`config.mk`:
```
export PLATFORM = ihp-sg13g2
export DESIGN_NAME = ctrl_pipeline
export DESIGN_NICKNAME = d
export VERILOG_FILES = /design/src/rtl/ctrl_pkg.sv /design/src/rtl/ctrl_decode.sv /design/src/rtl/ctrl_pipeline.sv
export SDC_FILE = /design/constraint.sdc
export NUM_CORES = 1
export LEC_CHECK = 0
export BUFFER_PORTS_ARGS = -buffer_cell sg13g2_buf_4
export CAP_MARGIN = 10
export CORE_MARGIN = 24
export CORE_UTILIZATION = 55
export CTS_CLUSTER_DIAMETER = 200
export DETAILED_ROUTE_END_ITERATION = 8
export HOLD_SLACK_MARGIN = 0.08
export PLACE_DENSITY = 0.92
export SLEW_MARGIN = 10
export SYNTH_ARGS = -nofsm -noshare
export SYNTH_HDL_FRONTEND = slang
export SYNTH_SLANG_ARGS = --single-unit
```
`constraint.sdc`:
```
create_clock -name Clk -period 2.3 [get_ports Clk]
set_input_delay 0.345 -clock Clk [delete_from_list [all_inputs] [get_ports Clk]]
set_output_delay 0.345 -clock Clk [all_outputs]
set_load 0.02 [all_outputs]
```
`src/rtl/ctrl_pkg.sv`:
```
// Shared types for the pipelined control decoder: per-stage control bundle,
// opcode classes and ALU operation codes.
package ctrl_pkg;

    // Widest register address the dest field can carry.
    localparam int CTRL_RAW_MAX = 8;

    localparam logic [2:0] CLS_ADD   = 3'b000;
    localparam logic [2:0] CLS_MOV   = 3'b001;
    localparam logic [2:0] CLS_XOR   = 3'b010;
    localparam logic [2:0] CLS_LOAD  = 3'b011;
    localparam logic [2:0] CLS_STORE = 3'b100;
    localparam logic [2:0] CLS_SHIFT = 3'b101;
    localparam logic [2:0] CLS_BRSET = 3'b110;
    localparam logic [2:0] CLS_AND   = 3'b111;

    typedef enum logic [2:0] {
        ALU_ADD   = 3'd0,
        ALU_SUB   = 3'd1,
        ALU_XOR   = 3'd2,
        ALU_AND   = 3'd3,
        ALU_SHIFT = 3'd4,
        ALU_MOV   = 3'd5,
        ALU_SET   = 3'd6,
        ALU_PASS  = 3'd7
    } alu_op_e;

    typedef struct packed {
        logic                    valid;
        logic                    reg_dst;
        logic                    branch;
        logic                    mem_read;
        logic                    mem_write;
        logic                    memto_reg;
        logic                    alu_src;
        logic                    reg_write;
        alu_op_e                 alu_op;
        logic [CTRL_RAW_MAX-1:0] dest;
    } ctrl_t;

    function automatic ctrl_t ctrl_bubble();
        ctrl_t c;
        c        = '0;
        c.alu_op = ALU_PASS;
        return c;
    endfunction

endpackage

```
`src/rtl/ctrl_decode.sv`:
```
// Combinational opcode decoder: maps one opcode (plus its destination register)
// to a control bundle, flags unknown opcodes and reports whether RdAddr is read.
module ctrl_decode
    import ctrl_pkg::*;
#(
    parameter int MCODEBITS = 4,
    parameter int RAW       = 3
) (
    input  logic [MCODEBITS-1:0] instr,
    input  logic [RAW-1:0]       rd_addr,
    output ctrl_t                ctrl,
    output logic                 illegal,
    output logic                 uses_rd
);

    logic [2:0] cls;
    logic       sub_bit;
    logic       ext_zero;

    assign cls     = instr[MCODEBITS-1 -: 3];
    assign sub_bit = instr[MCODEBITS-4];

    // bne/set are full-opcode entries: any opcode bits below the 4-bit code must be zero.
    generate
        if (MCODEBITS > 4) begin : g_ext
            assign ext_zero = ~|instr[MCODEBITS-5:0];
        end else begin : g_no_ext
            assign ext_zero = 1'b1;
        end
    endgenerate

    always_comb begin
        ctrl    = ctrl_bubble();
        illegal = 1'b0;
        uses_rd = 1'b0;
        case (cls)
            CLS_ADD, CLS_XOR, CLS_SHIFT, CLS_AND: begin
                ctrl.valid     = 1'b1;
                ctrl.reg_write = 1'b1;
                ctrl.reg_dst   = 1'b1;
                uses_rd        = 1'b1;
                ctrl.alu_op    = (cls == CLS_ADD)   ? ALU_ADD :
                                 (cls == CLS_XOR)   ? ALU_XOR :
                                 (cls == CLS_SHIFT) ? ALU_SHIFT : ALU_AND;
            end
            CLS_MOV: begin
                ctrl.valid     = 1'b1;
                ctrl.reg_write = 1'b1;
                ctrl.reg_dst   = 1'b1;
                ctrl.alu_op    = ALU_MOV;
            end
            CLS_LOAD: begin
                ctrl.valid     = 1'b1;
                ctrl.alu_src   = 1'b1;
                ctrl.mem_read  = 1'b1;
                ctrl.memto_reg = 1'b1;
                ctrl.reg_write = 1'b1;
                ctrl.alu_op    = ALU_ADD;
            end
            CLS_STORE: begin
                ctrl.valid     = 1'b1;
                ctrl.alu_src   = 1'b1;
                ctrl.mem_write = 1'b1;
                uses_rd        = 1'b1;
                ctrl.alu_op    = ALU_ADD;
            end
            CLS_BRSET: begin
                if (!ext_zero) begin
                    illegal = 1'b1;
                end else if (!sub_bit) begin
                    ctrl.valid  = 1'b1;
                    ctrl.branch = 1'b1;
                    uses_rd     = 1'b1;
                    ctrl.alu_op = ALU_SUB;
                end else begin
                    ctrl.valid     = 1'b1;
                    ctrl.alu_src   = 1'b1;
                    ctrl.reg_write = 1'b1;
                    ctrl.alu_op    = ALU_SET;
                end
            end
            default: illegal = 1'b1;
        endcase
        if (ctrl.valid) begin
            ctrl.dest = CTRL_RAW_MAX'(rd_addr);
        end
    end

endmodule

```
`src/rtl/ctrl_pipeline.sv`:
```
// Control decoder with EX/MEM/WB control registers, load-use stall, branch flush,
// sticky illegal-opcode flag and saturating stall/flush counters.
module ctrl_pipeline
    import ctrl_pkg::*;
#(
    parameter int MCODEBITS = 4,
    parameter int OPWIDTH   = 3,
    parameter int RAW       = 3,
    parameter int CNTW      = 16
) (
    input  logic                 Clk,
    input  logic                 Reset_n,
    input  logic                 InstrValid,
    input  logic [MCODEBITS-1:0] Instr,
    input  logic [RAW-1:0]       RsAddr,
    input  logic [RAW-1:0]       RdAddr,
    input  logic                 BranchTaken,
    output logic                 Stall,
    output logic                 Flush,
    output logic                 ExValid,
    output logic [OPWIDTH-1:0]   ExALUOp,
    output logic                 ExALUSrc,
    output logic                 ExBranch,
    output logic                 ExRegDst,
    output logic                 MemValid,
    output logic                 MemRead,
    output logic                 MemWrite,
    output logic                 WbValid,
    output logic                 WbRegWrite,
    output logic                 WbMemtoReg,
    output logic [RAW-1:0]       WbAddr,
    output logic                 IllegalOp,
    output logic [CNTW-1:0]      StallCount,
    output logic [CNTW-1:0]      FlushCount
);

    typedef struct packed {
        logic           valid;
        logic           read;
        logic           write;
        logic           reg_write;
        logic           memto_reg;
        logic [RAW-1:0] addr;
    } mem_t;

    typedef struct packed {
        logic           valid;
        logic           reg_write;
        logic           memto_reg;
        logic [RAW-1:0] addr;
    } wb_t;

    ctrl_t           dec_ctrl;
    logic            dec_illegal;
    logic            dec_uses_rd;
    ctrl_t           ex_d, ex_q;
    mem_t            mem_d, mem_q;
    wb_t             wb_d, wb_q;
    logic            illegal_d, illegal_q;
    logic [CNTW-1:0] stall_cnt_d, stall_cnt_q;
    logic [CNTW-1:0] flush_cnt_d, flush_cnt_q;
    logic            rs_hit, rd_hit, stall_raw, stall, flush;

    ctrl_decode #(
        .MCODEBITS (MCODEBITS),
        .RAW       (RAW)
    ) u_decode (
        .instr   (Instr),
        .rd_addr (RdAddr),
        .ctrl    (dec_ctrl),
        .illegal (dec_illegal),
        .uses_rd (dec_uses_rd)
    );

    always_comb begin
        rs_hit    = (ex_q.dest == CTRL_RAW_MAX'(RsAddr));
        rd_hit    = dec_uses_rd && (ex_q.dest == CTRL_RAW_MAX'(RdAddr));
        stall_raw = InstrValid && ex_q.valid && ex_q.mem_read && (rs_hit || rd_hit);
        flush     = BranchTaken && ex_q.valid && ex_q.branch;
        // A taken branch kills the ID instruction, so there is nothing left to stall.
        stall     = stall_raw && !flush;

        ex_d = ctrl_bubble();
        if (InstrValid && !flush && !stall && !dec_illegal) begin
            ex_d = dec_ctrl;
        end

        mem_d.valid     = ex_q.valid;
        mem_d.read      = ex_q.mem_read;
        mem_d.write     = ex_q.mem_write;
        mem_d.reg_write = ex_q.reg_write;
        mem_d.memto_reg = ex_q.memto_reg;
        mem_d.addr      = ex_q.dest[RAW-1:0];

        wb_d.valid     = mem_q.valid;
        wb_d.reg_write = mem_q.reg_write;
        wb_d.memto_reg = mem_q.memto_reg;
        wb_d.addr      = mem_q.addr;

        illegal_d   = illegal_q || (InstrValid && !flush && dec_illegal);
        stall_cnt_d = (stall && (stall_cnt_q != '1)) ? stall_cnt_q + CNTW'(1) : stall_cnt_q;
        flush_cnt_d = (flush && (flush_cnt_q != '1)) ? flush_cnt_q + CNTW'(1) : flush_cnt_q;
    end

    always_ff @(posedge Clk or negedge Reset_n) begin
        if (!Reset_n) begin
            ex_q        <= '0;
            mem_q       <= '0;
            wb_q        <= '0;
            illegal_q   <= 1'b0;
            stall_cnt_q <= '0;
            flush_cnt_q <= '0;
        end else begin
            ex_q        <= ex_d;
            mem_q       <= mem_d;
            wb_q        <= wb_d;
            illegal_q   <= illegal_d;
            stall_cnt_q <= stall_cnt_d;
            flush_cnt_q <= flush_cnt_d;
        end
    end

    assign Stall      = stall;
    assign Flush      = flush;
    assign ExValid    = ex_q.valid;
    assign ExALUOp    = OPWIDTH'(ex_q.alu_op);
    assign ExALUSrc   = ex_q.alu_src;
    assign ExBranch   = ex_q.branch;
    assign ExRegDst   = ex_q.reg_dst;
    assign MemValid   = mem_q.valid;
    assign MemRead    = mem_q.read;
    assign MemWrite   = mem_q.write;
    assign WbValid    = wb_q.valid;
    assign WbRegWrite = wb_q.reg_write;
    assign WbMemtoReg = wb_q.memto_reg;
    assign WbAddr     = wb_q.addr;
    assign IllegalOp  = illegal_q;
    assign StallCount = stall_cnt_q;
    assign FlushCount = flush_cnt_q;

endmodule

```
Word level (Yosys, flattened, before mapping) --
Index checks and enable logic that the tools add are counted.
Operators by class: reductions and logical operators 21, muxes and demuxes 17, add/subtract/negate cells 2, equal/unequal tests 11
Operator list (count):
- $add 16x1->16 const B | 2
- $ne 16x16->1 const B | 2
- $mux 19 | 1
- $eq 8x3->1 | 2
- $mux 3 | 5
- $eq 3x3->1 const B | 4
- $pmux 3 s4 | 1
- $logic_and 1x1->1 | 11
- $reduce_or 5->1 | 2
- $reduce_or 8->1 | 1
- $eq 3x2->1 const B | 2
- $mux 1 | 6
- $pmux 1 s2 | 3
- $reduce_or 6->1 | 1
- $reduce_or 4->1 | 1
- $eq 3x1->1 const B | 1
- $logic_not 3->1 | 1
- $logic_not 1->1 | 2
- $mux 2 | 1
- $reduce_or 2->1 | 1
- $logic_or 1x1->1 | 1
Storage, ports and cells: bits in registers 65, logic and storage cells 73, output and inout bits 51, bits of input ports 14

Depth between registers and ports, before layout --
Gate-level depths: netlist (run 1).
depth in word-level cells 10, depth in mapped cells 7, depth with buffers taken out 6

Cells and area by module --
From an unflattened synthesis (run 1), not the netlist that was laid out.
Second synthesis, totals: cell total of the unflattened synthesis 243, area, all modules 5024.0 um^2
Modules (own cells, without submodules):
- ctrl_pipeline | seq. area each 3233.3 um^2, cells an instance 209, instances 1, area an instance 4746.4 um^2
- ctrl_decode | seq. area each 0.0 um^2, cells an instance 34, instances 1, area an instance 277.6 um^2

Least setup slack after synthesis (run 1) --
No wires, ideal clock.
kind input to output, from input RdAddr[1], to output Stall, buffers on the path 2, stages on the path 6, path slack 0.853 ns, arrival 1.102 ns, data required time 1.955 ns, cell sequence or2_1 > a221oi_1 > a21o_1 > buf_1 > buf_2 > and2_1
On the way: longest elaborated chain between the ends 5
Ends and longest elaborated chain:
- start: declaration | RTL line ctrl_pipeline.sv:16 | input logic [RAW-1:0] RdAddr,
- $eq 8x3->1 | RTL line ctrl_pipeline.sv:77 | rd_hit = dec_uses_rd && (ex_q.dest == CTRL_RAW_MAX'(RdAddr));
- $logic_and 1x1->1 | RTL line ctrl_pipeline.sv:77
- $logic_or 1x1->1 | RTL line ctrl_pipeline.sv:78 | stall_raw = InstrValid && ex_q.valid && ex_q.mem_read && (rs_hit || rd_hit);
- $logic_and 1x1->1 | RTL line ctrl_pipeline.sv:78
- $logic_and 1x1->1 | RTL line ctrl_pipeline.sv:81 | stall = stall_raw && !flush;
- end: declaration | RTL line ctrl_pipeline.sv:18 | output logic Stall,
Every way passes these cells.

Worst setup path after layout (run 1) --
from register ex_q[1] (netlist bit), to output Stall
On the way: longest elaborated chain between the ends 5, elaborated cells between the ends (all ways) 6, classes of those cells eq/ne (2); reduce/logical (4)
Ends and longest elaborated chain:
- start: declaration | RTL line ctrl_pipeline.sv:56 | ctrl_t ex_d, ex_q;
- start signal: assignment | RTL line ctrl_pipeline.sv:107 | ex_q <= '0;
- start signal: assignment | RTL line ctrl_pipeline.sv:114 | ex_q <= ex_d;
- $eq 8x3->1 | RTL line ctrl_pipeline.sv:77
- $logic_and 1x1->1 | RTL line ctrl_pipeline.sv:77
- $logic_or 1x1->1 (*) | RTL line ctrl_pipeline.sv:78
- $logic_and 1x1->1 (*) | RTL line ctrl_pipeline.sv:78
- $logic_and 1x1->1 (*) | RTL line ctrl_pipeline.sv:81
Mark *: on every way between the ends. The rest lies on a longest branch, timed or not.

==> out/results.txt, run 1 <==
Post-CTS sizing -> 0
CP Class -> reg -> out
Startpoint Class -> flip-flop
Row count -> 23
Skew final -> 0.00415 ns
Sw frac -> 15.3%
Vias per cell -> 5.92
Register share of total power -> 60.3%
CTS buffer count -> 17
PwrDens -> 399 mW/mm^2
Worst setup path end -> Stall
Clock sinks -> 58
Highest Clock Rate -> 678 MHz
Status -> finished with violations
Slew margin rel. -> 86.5%
Core area -> 0.00780 mm^2
CTS Hold Buffers Added -> 0
CP delay by family, top -> compound AO/OA/AOI/OAI gates
Mapped cell area -> 0.00444 mm^2
Cell variety after synth -> 27
Final-report hold violation count -> 0
Worst Path Max Fanout -> 4
Setup tns final -> 0 ns
Antenna cell count -> 0
Postcts setup bufs -> 0
Final setup fails -> 0
Vias in the first global route -> 1851
Share of layout cells above drive strength 1 -> 26.9%
Worst r2r path cells -> 6
Die Area -> 0.0190 mm^2
Global router's overall resource usage -> 6.22%
GRT overflow -> 0
Area growth syn-to-layout -> 31.4%
Gate count of the mapped netlist -> 211
R2r endpoint -> FlushCount[13]$_DFFE_PN0P_
CTS clk-pin slew, worst paths -> 0.03 ns
Worst Setup SP -> ex_q[1]$_DFF_PN0_
Worst R2R Setup Slack -> 0.85 ns
PortBufs -> 63
TritonRoute pass-1 iters -> 4
Initial antenna violation count -> 0
Clock Latency Late Sink -> 0.32 ns
Worst IR drop on VDD -> 3.50 mV
Lkg Pwr -> 177 nW
CTS tree -> built
Tightest Pin Transition -> 0.338 ns
Post-synthesis average cell area -> 21.0 um^2
CP required -> 1.96 ns
Initial Utilization -> 56.9%
Buf/Inv on CP -> 1
Via count -> 1806
Tot Pwr -> 2.33 mW
R2R Path Start -> ExValid$_DFF_PN0_
Tap cells -> 0
Die width -> 138 um
DR iter-0 viols -> 161
DP HPWL -> 6.41 mm
Worst hold path type -> in -> reg
Post-synthesis sequential area ratio -> 64.0%
Clock Power Share -> 35.0%
Max_cap viols -> 0
DRC -> 0
RD Place Congestion -> 0.554
Die Y-Extent -> 138 um
Min Tclk post-route -> 1.48 ns
Largest net degree at the start of global routing -> 17
NetSw -> 357 uW
Cell internal pwr -> 1.97 mW
Commonest non-fill, non-tap cell in the layout -> buf_4
Antenna Nets Post-Route -> 0
Htree depth -> 4
Slowest stage delay, CP -> 0.20 ns
Max-fanout violation count -> 1
Failing checks -> fanout limit
First-pass GRT wire length -> 12.7 mm
Ports -> 65
WL final -> 8.17 mm
Setup crit end kind -> primary output
Crit-path cells -> or2_1 > a221oi_1 > a21o_1 > and2_1 > buf_4
Clk buf depth -> 2
Most frequent cells in the layout -> 64 x buf_4, 58 x dfrbpq_1, 21 x xnor2_1, 16 x nand4_1, 16 x buf_8
Syn_nets -> 225
Final Cycle Share -> 64.2%
Root Buffer -> buf_4
Arr. time, crit path -> 1.13 ns
Final slew viol count -> 0
Synth warnings -> 1
RSZ-0062 raised after global routing -> no
CP max stage cell -> dfrbpq_1
Comb pwr share -> 4.7%
Flops & latches, synth -> 58
Nets -> 315
Crit. path cell count -> 5
Drt wl/cell -> 26.8 um
-- per-layer routing --
metal	GRT usage, %	wire (um)	vias up
Metal5	0	0	-
Metal4	0	71	0
Metal3	10.2	3780	25
Metal2	15.3	4320	827
Metal1	-	-	954
-- flip-flops by register name (all words and copies together), names as in the netlist, 3 cells and up --
name and flops:
FlushCount 16, ex_q 6, mem_q 5, WbAddr 3
StallCount 16, ExALUOp 3
-- power by group through the flow --
stage	Sequential, mW	Combinational, mW	Clock [mW]
3_5_place_dp	1.42	0.111	0
5_1_grt	1.41	0.120	0.880
3_3_place_gp	1.42	0.109	0
2_1_floorplan	1.43	0.0337	0
6_report	1.41	0.110	0.814
4_1_cts	1.41	0.112	0.829
-- final cells by class --
class,count,area [um^2]
flip-flops and latches,58,2840
fillers,301,1970
multi-input cells,139,1500
repair buffers,78,1020
clock buffers,17,392
inverters,6,34.5
clock inverters,6,32.7
tie cells,1,7.26
-- worst register-to-register path: cells and delay by family, from the launching register on --
| family | cells | stage delay [ns] |
|---|---|---|
| flops | 1 | 0.22 |
| buf+inv | 1 | 0.08 |
| simple gates | 4 | 0.92 |
| xor+xnor | 1 | 0.11 |
-- cells by family after synthesis --
group	share of synthesized area (%)
muxes	1.23
DFF	64.0
buffers and inverters	1.96
xor gates and xnor gates	9.48
other	0.164
and+or+nand+nor	19.7
AOI/OAI and AO/OA	3.47
-- synth_stat cells --
cell	n	area, um^2
mux2_1	3	54.4
xnor2_1	21	305
a22oi_1	1	10.8
nor2b_1	5	45.4
nand4_1	16	174
and3_1	6	76.2
or2_1	2	18.1
inv_1	5	27.2
nor3_1	7	63.5
and4_1	3	43.5
a21oi_1	6	54.4
nor2_1	7	50.8
dfrbpq_1	58	2840
nand3_1	12	109
buf_1	6	43.5
inv_2	1	7.26
o21ai_1	4	36.3
nand2_1	14	102
a21o_1	3	38.1
xor2_1	8	116
nor3_2	1	16.3
a221oi_1	1	14.5
buf_2	1	9.07
nor4_1	1	10.9
nand2b_1	5	45.4
tielo	1	7.26
and2_1	13	118
-- through the flow --
stage	setup WS, ns	hold WS, ns	instance area (um^2)	util (%)	instances
2_1_floorplan	0.853	0.184	4440	-	211
3_3_place_gp	0.743	0.184	5410	69.3	282
3_5_place_dp	0.699	0.184	5410	69.3	282
4_1_cts	0.804	0.160	5830	74.8	305
5_1_grt	0.701	0.136	5830	74.8	305
6_report	0.824	0.172	5830	74.8	305
-- how the worst min path moves through the flow --
| stage | to | slack [ns] | cells after the start | startpoint |
|---|---|---|---|---|
| floorplan | MemWrite$_DFF_PN0_ | 0.18 | 0 | ex_q[14]$_DFF_PN0_ |
| global placement | MemWrite$_DFF_PN0_ | 0.18 | 0 | ex_q[14]$_DFF_PN0_ |
| detailed placement | MemWrite$_DFF_PN0_ | 0.18 | 0 | ex_q[14]$_DFF_PN0_ |
| CTS | ex_q[2]$_DFF_PN0_ | 0.16 | 2 | RdAddr[2] |
| global route | ex_q[2]$_DFF_PN0_ | 0.14 | 2 | RdAddr[2] |
| finish | ex_q[2]$_DFF_PN0_ | 0.17 | 2 | RdAddr[2] |
No activity file was read; power rests on OpenSTA's default activity.
==> inputs of run 2 (changes only) <==
--- a/config.mk
+++ b/config.mk
@@ -5,14 +5,15 @@
 export SDC_FILE = /design/constraint.sdc
 export NUM_CORES = 1
 export LEC_CHECK = 0
+export ABC_AREA = 1
 export BUFFER_PORTS_ARGS = -buffer_cell sg13g2_buf_4
 export CAP_MARGIN = 10
 export CORE_MARGIN = 24
-export CORE_UTILIZATION = 55
+export CORE_UTILIZATION = 54
 export CTS_CLUSTER_DIAMETER = 200
 export DETAILED_ROUTE_END_ITERATION = 8
 export HOLD_SLACK_MARGIN = 0.08
-export PLACE_DENSITY = 0.92
+export PLACE_DENSITY = 0.89
 export SLEW_MARGIN = 10
 export SYNTH_ARGS = -nofsm -noshare
 export SYNTH_HDL_FRONTEND = slang
==> constraint.sdc (replaced) <==
create_clock -name Clk -period 1.4 [get_ports Clk]
set_input_delay 0.21 -clock Clk [delete_from_list [all_inputs] [get_ports Clk]]
set_output_delay 0.21 -clock Clk [all_outputs]
set_load 0.02 [all_outputs]
==> run 2 against run 1 <==
Design area increased by 27%. First-iteration DRC count increased to 3.3 times the previous value. The flow finishes with violations (fanout limit, setup timing). Combinational power increased by 98%. Global-route usage increased by 2.5 points. Critical path depth increased by 6. Count of clock-buffer cells in the layout increased by 9. Flip-flop and latch count unchanged. Hold slack got worse by 0.073 ns. Synthesized area increased by 12%.
==> out/results.txt, run 2 <==
Worst R2R Setup Slack -> -0.30 ns
PortBufs -> 63
Tap cells -> 0
Failing checks -> fanout limit, setup timing
Synth top area share -> 57.4%
CTS clk-pin slew, worst paths -> 0.03 ns
Worst Path Max Fanout -> 4
CP delay by family, top -> simple AND/OR/NAND/NOR gates
Max_cap viols -> 0
Worst hold path type -> in -> reg
Nets -> 470
Post-synthesis sequential area ratio -> 57.4%
Die width -> 144 um
Ports -> 65
Setup tns final -> -7.01 ns
Via count -> 2830
Crit-path cells -> nand2_2 > nor3_2 > nand4_1 > nor3_2 > nand3_1 > nor3_2 > nand3_1 > nand2_2 > buf_8 > nand2_2 > nand2_2
Startpoint Class -> flip-flop
Max-fanout violation count -> 1
Worst Setup SP -> FlushCount[0]$_DFFE_PN0P_
Main flop type after synthesis -> dfrbpq_1
Setup crit end kind -> flip-flop
Worst IR drop on VDD -> 5.00 mV
Slew margin rel. -> 89.1%
Skew final -> 0.00848 ns
Buf/Inv on CP -> 1
CP required -> 1.61 ns
Min-delay src -> Instr[0]
R2R Path Start -> FlushCount[0]$_DFFE_PN0P_
Gate count of the mapped netlist -> 287
Htree depth -> 4
Synth area leaders -> dfrbpq_1 57%, nand3_1 8.1%, nand2_1 6.0%
RD Place Congestion -> 0.500
Lkg Pwr -> 159 nW
Syn_nets -> 301
Core area -> 0.00867 mm^2
RSZ-0062 raised after global routing -> yes
Status -> finished with violations
Vias in the first global route -> 2675
WL final -> 13.8 mm
Commonest non-fill, non-tap cell in the layout -> buf_1
Arr. time, crit path -> 1.91 ns
Area growth syn-to-layout -> 50.1%
Final Cycle Share -> 121%
Cell taking the most area after synthesis -> dfrbpq_1
Drt wl/cell -> 29.5 um
Slowest stage delay, CP -> 0.21 ns
CTS tree -> built
First-pass GRT wire length -> 19.2 mm
Initial antenna violation count -> 0
Tightest Pin Transition -> 0.274 ns
CP max stage cell -> nand3_1
Root Buffer -> buf_4
Top cells by instance count after synthesis -> 58 x dfrbpq_1, 44 x nand3_1, 41 x nand2_1
Storage element area -> 0.00286 mm^2
GRT overflow -> 0
Clk buf depth -> 2
Final setup fails -> 33
Cell area after layout -> 0.00743 mm^2
Final slew viol count -> 0
Global router's overall resource usage -> 8.67%
Clock sinks -> 58
Antenna Nets Post-Route -> 0
Cell variety after synth -> 23
Area after DPL -> 0.00630 mm^2
Most frequent cells in the layout -> 78 x buf_1, 64 x buf_4, 57 x nand2_2, 49 x dfrbpq_1, 44 x nand3_1
Initial Utilization -> 57.1%
Final WS setup -> -0.296 ns
Antenna cell count -> 0
Vias per cell -> 6.03
DR iter-0 viols -> 534
Fill cells -> 262
Crit path top cell by count -> nand2_2
Top-count cell post-synth -> dfrbpq_1
CTS buffer count -> 17
Multi-input gate area -> 0.00201 mm^2
Synth warnings -> 1
Die Area -> 0.0207 mm^2
DP HPWL -> 7.57 mm
Row count -> 24
Die Y-Extent -> 144 um
Clock Latency Late Sink -> 0.33 ns
CP Class -> reg -> reg
DRC -> 0
Min Tclk post-route -> 1.70 ns
TritonRoute pass-1 iters -> 6
Post-synthesis average cell area -> 17.3 um^2
Largest net degree at the start of global routing -> 17
PwrDens -> 541 mW/mm^2
Mapped cell area -> 0.00495 mm^2
Final-report hold violation count -> 0
Flops & latches, synth -> 58
Highest Clock Rate -> 590 MHz
Share of layout cells above drive strength 1 -> 40.9%
run 2: repair_timing:
action                                  CTS  global route
endpoints found under the setup margin   33            46
pin swaps                                26            17
setup buffers                            31            13
hold endpoints to repair                  5             4
hold buffers                              4             1
gates cloned                              0             0
resized for setup                        26            42
run 2: cells by family after synthesis:
group | share of synthesized area (%)
compound gates | 2.75
buf+inv | 5.17
simple gates | 28.7
xor+xnor | 5.86
flops | 57.4
other cells | 0.147
run 2: path summary, 6_finish.rpt:
check | to | cells past startpoint
max in group asynchronous | FlushCount[3]$_DFFE_PN0P_ | 4
worst max register to register | FlushCount[6]$_DFFE_PN0P_ | 11
worst min register to register | WbAddr[1]$_DFF_PN0_ | 0
worst min-delay path | ExBranch$_DFF_PN0_ | 3
min in group asynchronous | mem_q[1]$_DFF_PN0_ | 2
worst max-delay path | FlushCount[6]$_DFFE_PN0P_ | 11
run 2: area by class of cell:
type	instances	area share [%]
flip-flops and latches	58	38.5
multi-input cells	190	27.0
repair buffers	162	25.7
clock buffers	26	6.15
inverters	26	2.08
clock inverters	6	0.440
tie cells	1	0.0977
run 2: per-stage QoR:
step / std cells / utilization (%) / worst slack (ns) / hold slack, ns / power [mW]
floorplan: 287 / - / -0.345 / 0.184 / 2.39
global placement: 399 / 72.7 / -0.0707 / 0.185 / 2.50
detailed placement: 399 / 72.7 / -0.148 / 0.186 / 2.51
CTS: 464 / 83.2 / -0.124 / 0.0807 / 3.98
global route: 469 / 85.7 / -0.371 / 0.0918 / 4.13
finish: 469 / 85.7 / -0.296 / 0.0988 / 4.02
run 2: report_power, final:
part	internal [mW]	total (mW)	switching [mW]
clock	0.944	1.50	0.561
combinational	0.103	0.218	0.115
sequential	2.28	2.30	0.0156
total	3.33	4.02	0.691
run 2: tightest hold or removal path: cells and delay by family:
family / cells / cell delay [ns]
buf+inv: 1 / 0.07
simple gates: 2 / 0.12
run 2: metal layers:
layer	vias up	routed length (um)	track usage [%]
Metal3	170	5060	11.2
Metal4	0	1090	0.639
Metal5	-	0	0
Metal1	1326	-	-
Metal2	1334	7680	24.5
==> inputs of run 3 (changes only) <==
--- a/config.mk
+++ b/config.mk
@@ -14,6 +14,7 @@
 export DETAILED_ROUTE_END_ITERATION = 8
 export HOLD_SLACK_MARGIN = 0.08
 export PLACE_DENSITY = 0.89
+export REMOVE_ABC_BUFFERS = 1
 export SLEW_MARGIN = 10
 export SYNTH_ARGS = -nofsm -noshare
 export SYNTH_HDL_FRONTEND = slang
==> run 3 against run 2 <==
The flow still finishes with violations (fanout limit, setup timing). Critical path depth up 1. Clock skew down 0.0024 ns. Register-to-register slack better by 0.24 ns. Sequential share of layout area up 1.7 points. Die area unchanged. First-iteration DRC count down 45%. Count of clock-buffer cells in the layout down 9. Design area down 4.5%.
==> out/results.txt, run 3 (synthesis results as in run 2) <==
Status -> finished with violations
Failing checks -> fanout limit, setup timing
Share of layout cells above drive strength 1 -> 38.4%
CP required -> 1.60 ns
Clk buf depth -> 2
Die Area -> 0.0207 mm^2
Clock Latency Late Sink -> 0.33 ns
Worst Path Max Fanout -> 8
Worst Hold Endpoint -> ExBranch$_DFF_PN0_
Comb pwr share -> 5.3%
RSZ-0062 raised after global routing -> yes
Vias in the first global route -> 2509
Global router's overall resource usage -> 7.57%
Tightest Pin Transition -> 0.219 ns
Area growth syn-to-layout -> 43.3%
Ports -> 65
Max-fanout violation count -> 1
Nets -> 453
Tap cells -> 0
Row count -> 24
Startpoint Class -> flip-flop
Lkg Pwr -> 169 nW
Min-delay src -> Instr[2]
Vias per cell -> 5.82
Min-Delay Path Depth -> 3
Final Core Density -> 81.9%
Commonest non-fill, non-tap cell in the layout -> buf_4
Worst IR drop on VDD -> 5.64 mV
Highest Clock Rate -> 686 MHz
Fill cells -> 290
Final Cycle Share -> 104%
Hold Worst Slack -> 0.0955 ns
Cell Count Post-Placement -> 394
Cell internal pwr -> 3.25 mW
GRT overflow -> 0
CTS clk-pin slew, worst paths -> 0.03 ns
PwrDens -> 544 mW/mm^2
CTS tree -> built
Metal3 routed WL -> 4.11 mm
DR iter-0 viols -> 295
Min Tclk post-route -> 1.46 ns
PortBufs -> 63
Root Buffer -> buf_4
Largest net degree at the start of global routing -> 17
Htree depth -> 4
Core area -> 0.00867 mm^2
Final-report hold violation count -> 0
Antenna Nets Post-Route -> 0
Skew final -> 0.00607 ns
Via count -> 2578
Clock Power Share -> 35.3%
CP Class -> reg -> reg
Final WS setup -> -0.0584 ns
Initial antenna violation count -> 0
Antenna cell count -> 0
Drt wl/cell -> 25.5 um
Worst r2r path cells -> 12
Final slew viol count -> 0
Slew margin rel. -> 91.3%
Metal2 WL -> 6.34 mm
R2r endpoint -> StallCount[1]$_DFFE_PN0P_
DP HPWL -> 7.62 mm
NetSw -> 612 uW
WL final -> 11.3 mm
Setup WS pre-CTS -> -0.0542 ns
Worst R2R Setup Slack -> -0.06 ns
Worst Setup SP -> StallCount[0]$_DFFE_PN0P_
Setup crit end kind -> flip-flop
Arr. time, crit path -> 1.66 ns
First-pass GRT wire length -> 16.8 mm
Initial Utilization -> 57.1%
Die Y-Extent -> 144 um
Sw frac -> 15.9%
Final setup fails -> 28
Worst hold path type -> in -> reg
DRC -> 0
Die width -> 144 um
Register share of total power -> 59.5%
TritonRoute pass-1 iters -> 4
Cell Count, Final, Fillers Out -> 443
Max_cap viols -> 0
Most frequent cells in the layout -> 67 x buf_4, 55 x buf_1, 51 x dfrbpq_1, 46 x nand2_2, 44 x nand3_1
DR WL Metal4 -> 830 um
RD Place Congestion -> 0.496
Tot Pwr -> 3.86 mW
CTS buffer count -> 17
R2R Path Start -> StallCount[0]$_DFFE_PN0P_
Clock sinks -> 58
-- run 3: changes by cell type in the layout (fill, tap and decap cells not counted), moves of 2 or more --
cell | before | now
buf_8 | 29 | 24
buf_1 | 78 | 55
nand2_2 | 57 | 46
nand2_1 | 8 | 19
nor2_2 | 3 | 1
buf_4 | 64 | 67
dfrbpq_1 | 49 | 51
nor2b_1 | 12 | 15
nor2_1 | 6 | 8
dfrbpq_2 | 9 | 7
nor2b_2 | 3 | 0
-- run 3: area by class of cell --
cell class	count	area (um^2)	area share [%]
Clock buffer	17	392	5.52
Clock inverter	6	32.7	0.460
Inverter	26	149	2.10
Multi-Input combinational cell	190	1940	27.4
Sequential cell	58	2850	40.2
Tie cell	1	7.26	0.102
Timing Repair Buffer	145	1720	24.2
-- run 3: through the flow --
stage	setup TNS (ns)	area (um^2)
3_3_place_gp	0	6200
2_1_floorplan	-18.71	4840
3_5_place_dp	-0.490	6200
6_report	-0.959	7100
5_1_grt	-4.48	7100
4_1_cts	-0.140	6920
-- run 3: worst max-delay path, stage by stage, from the launching register on --
cell and delay (ns):
dfrbpq_2 0.19, nand2_2 0.06, nor3_2 0.09, nand4_1 0.10
buf_2 0.11, nor3_2 0.09, nand3_1 0.12, nor3_2 0.10
nand3_1 0.14, buf_2 0.13, buf_8 0.09, nand3_1 0.05
nand2_1 0.07
-- run 3: what timing repair did --
item                                   CTS  global route
hold buffers                             4             0
endpoints found under the hold margin    4             0
setup endpoints to repair               25            42
setup buffers                           19             7
gates resized for setup                 23            40
pin swaps                               10            13
-- run 3: worst max path at each step --
stage | end | slack, ns | cells past startpoint
3_3_place_gp | FlushCount[3]$_DFFE_PN0P_ | 0.04 | 10
5_1_grt | FlushCount[5]$_DFFE_PN0P_ | -0.18 | 10
6_report | StallCount[1]$_DFFE_PN0P_ | -0.06 | 12
3_5_place_dp | StallCount[5]$_DFFE_PN0P_ | -0.05 | 11
4_1_cts | Stall | -0.06 | 7
2_1_floorplan | StallCount[1]$_DFFE_PN0P_ | -0.62 | 10
-- run 3: routing by layer --
layer / part of all wire [%] / up-vias / track usage (%)
Metal1: - / 1286 / -
Metal4: 7.3 / 3 / 0.0913
Metal3: 36 / 128 / 10.0
Metal2: 56 / 1161 / 21.6
Metal5: 0.11 / - / 0
-- run 3: power by group through the flow --
stage	sequential, mW	clock [mW]	combinational, mW
after floorplan	2.34	0	0.0426
after CTS	2.29	1.37	0.199
after global placement	2.31	0	0.183
final	2.30	1.36	0.203
after global routing	2.30	1.46	0.221
after detailed placement	2.31	0	0.189
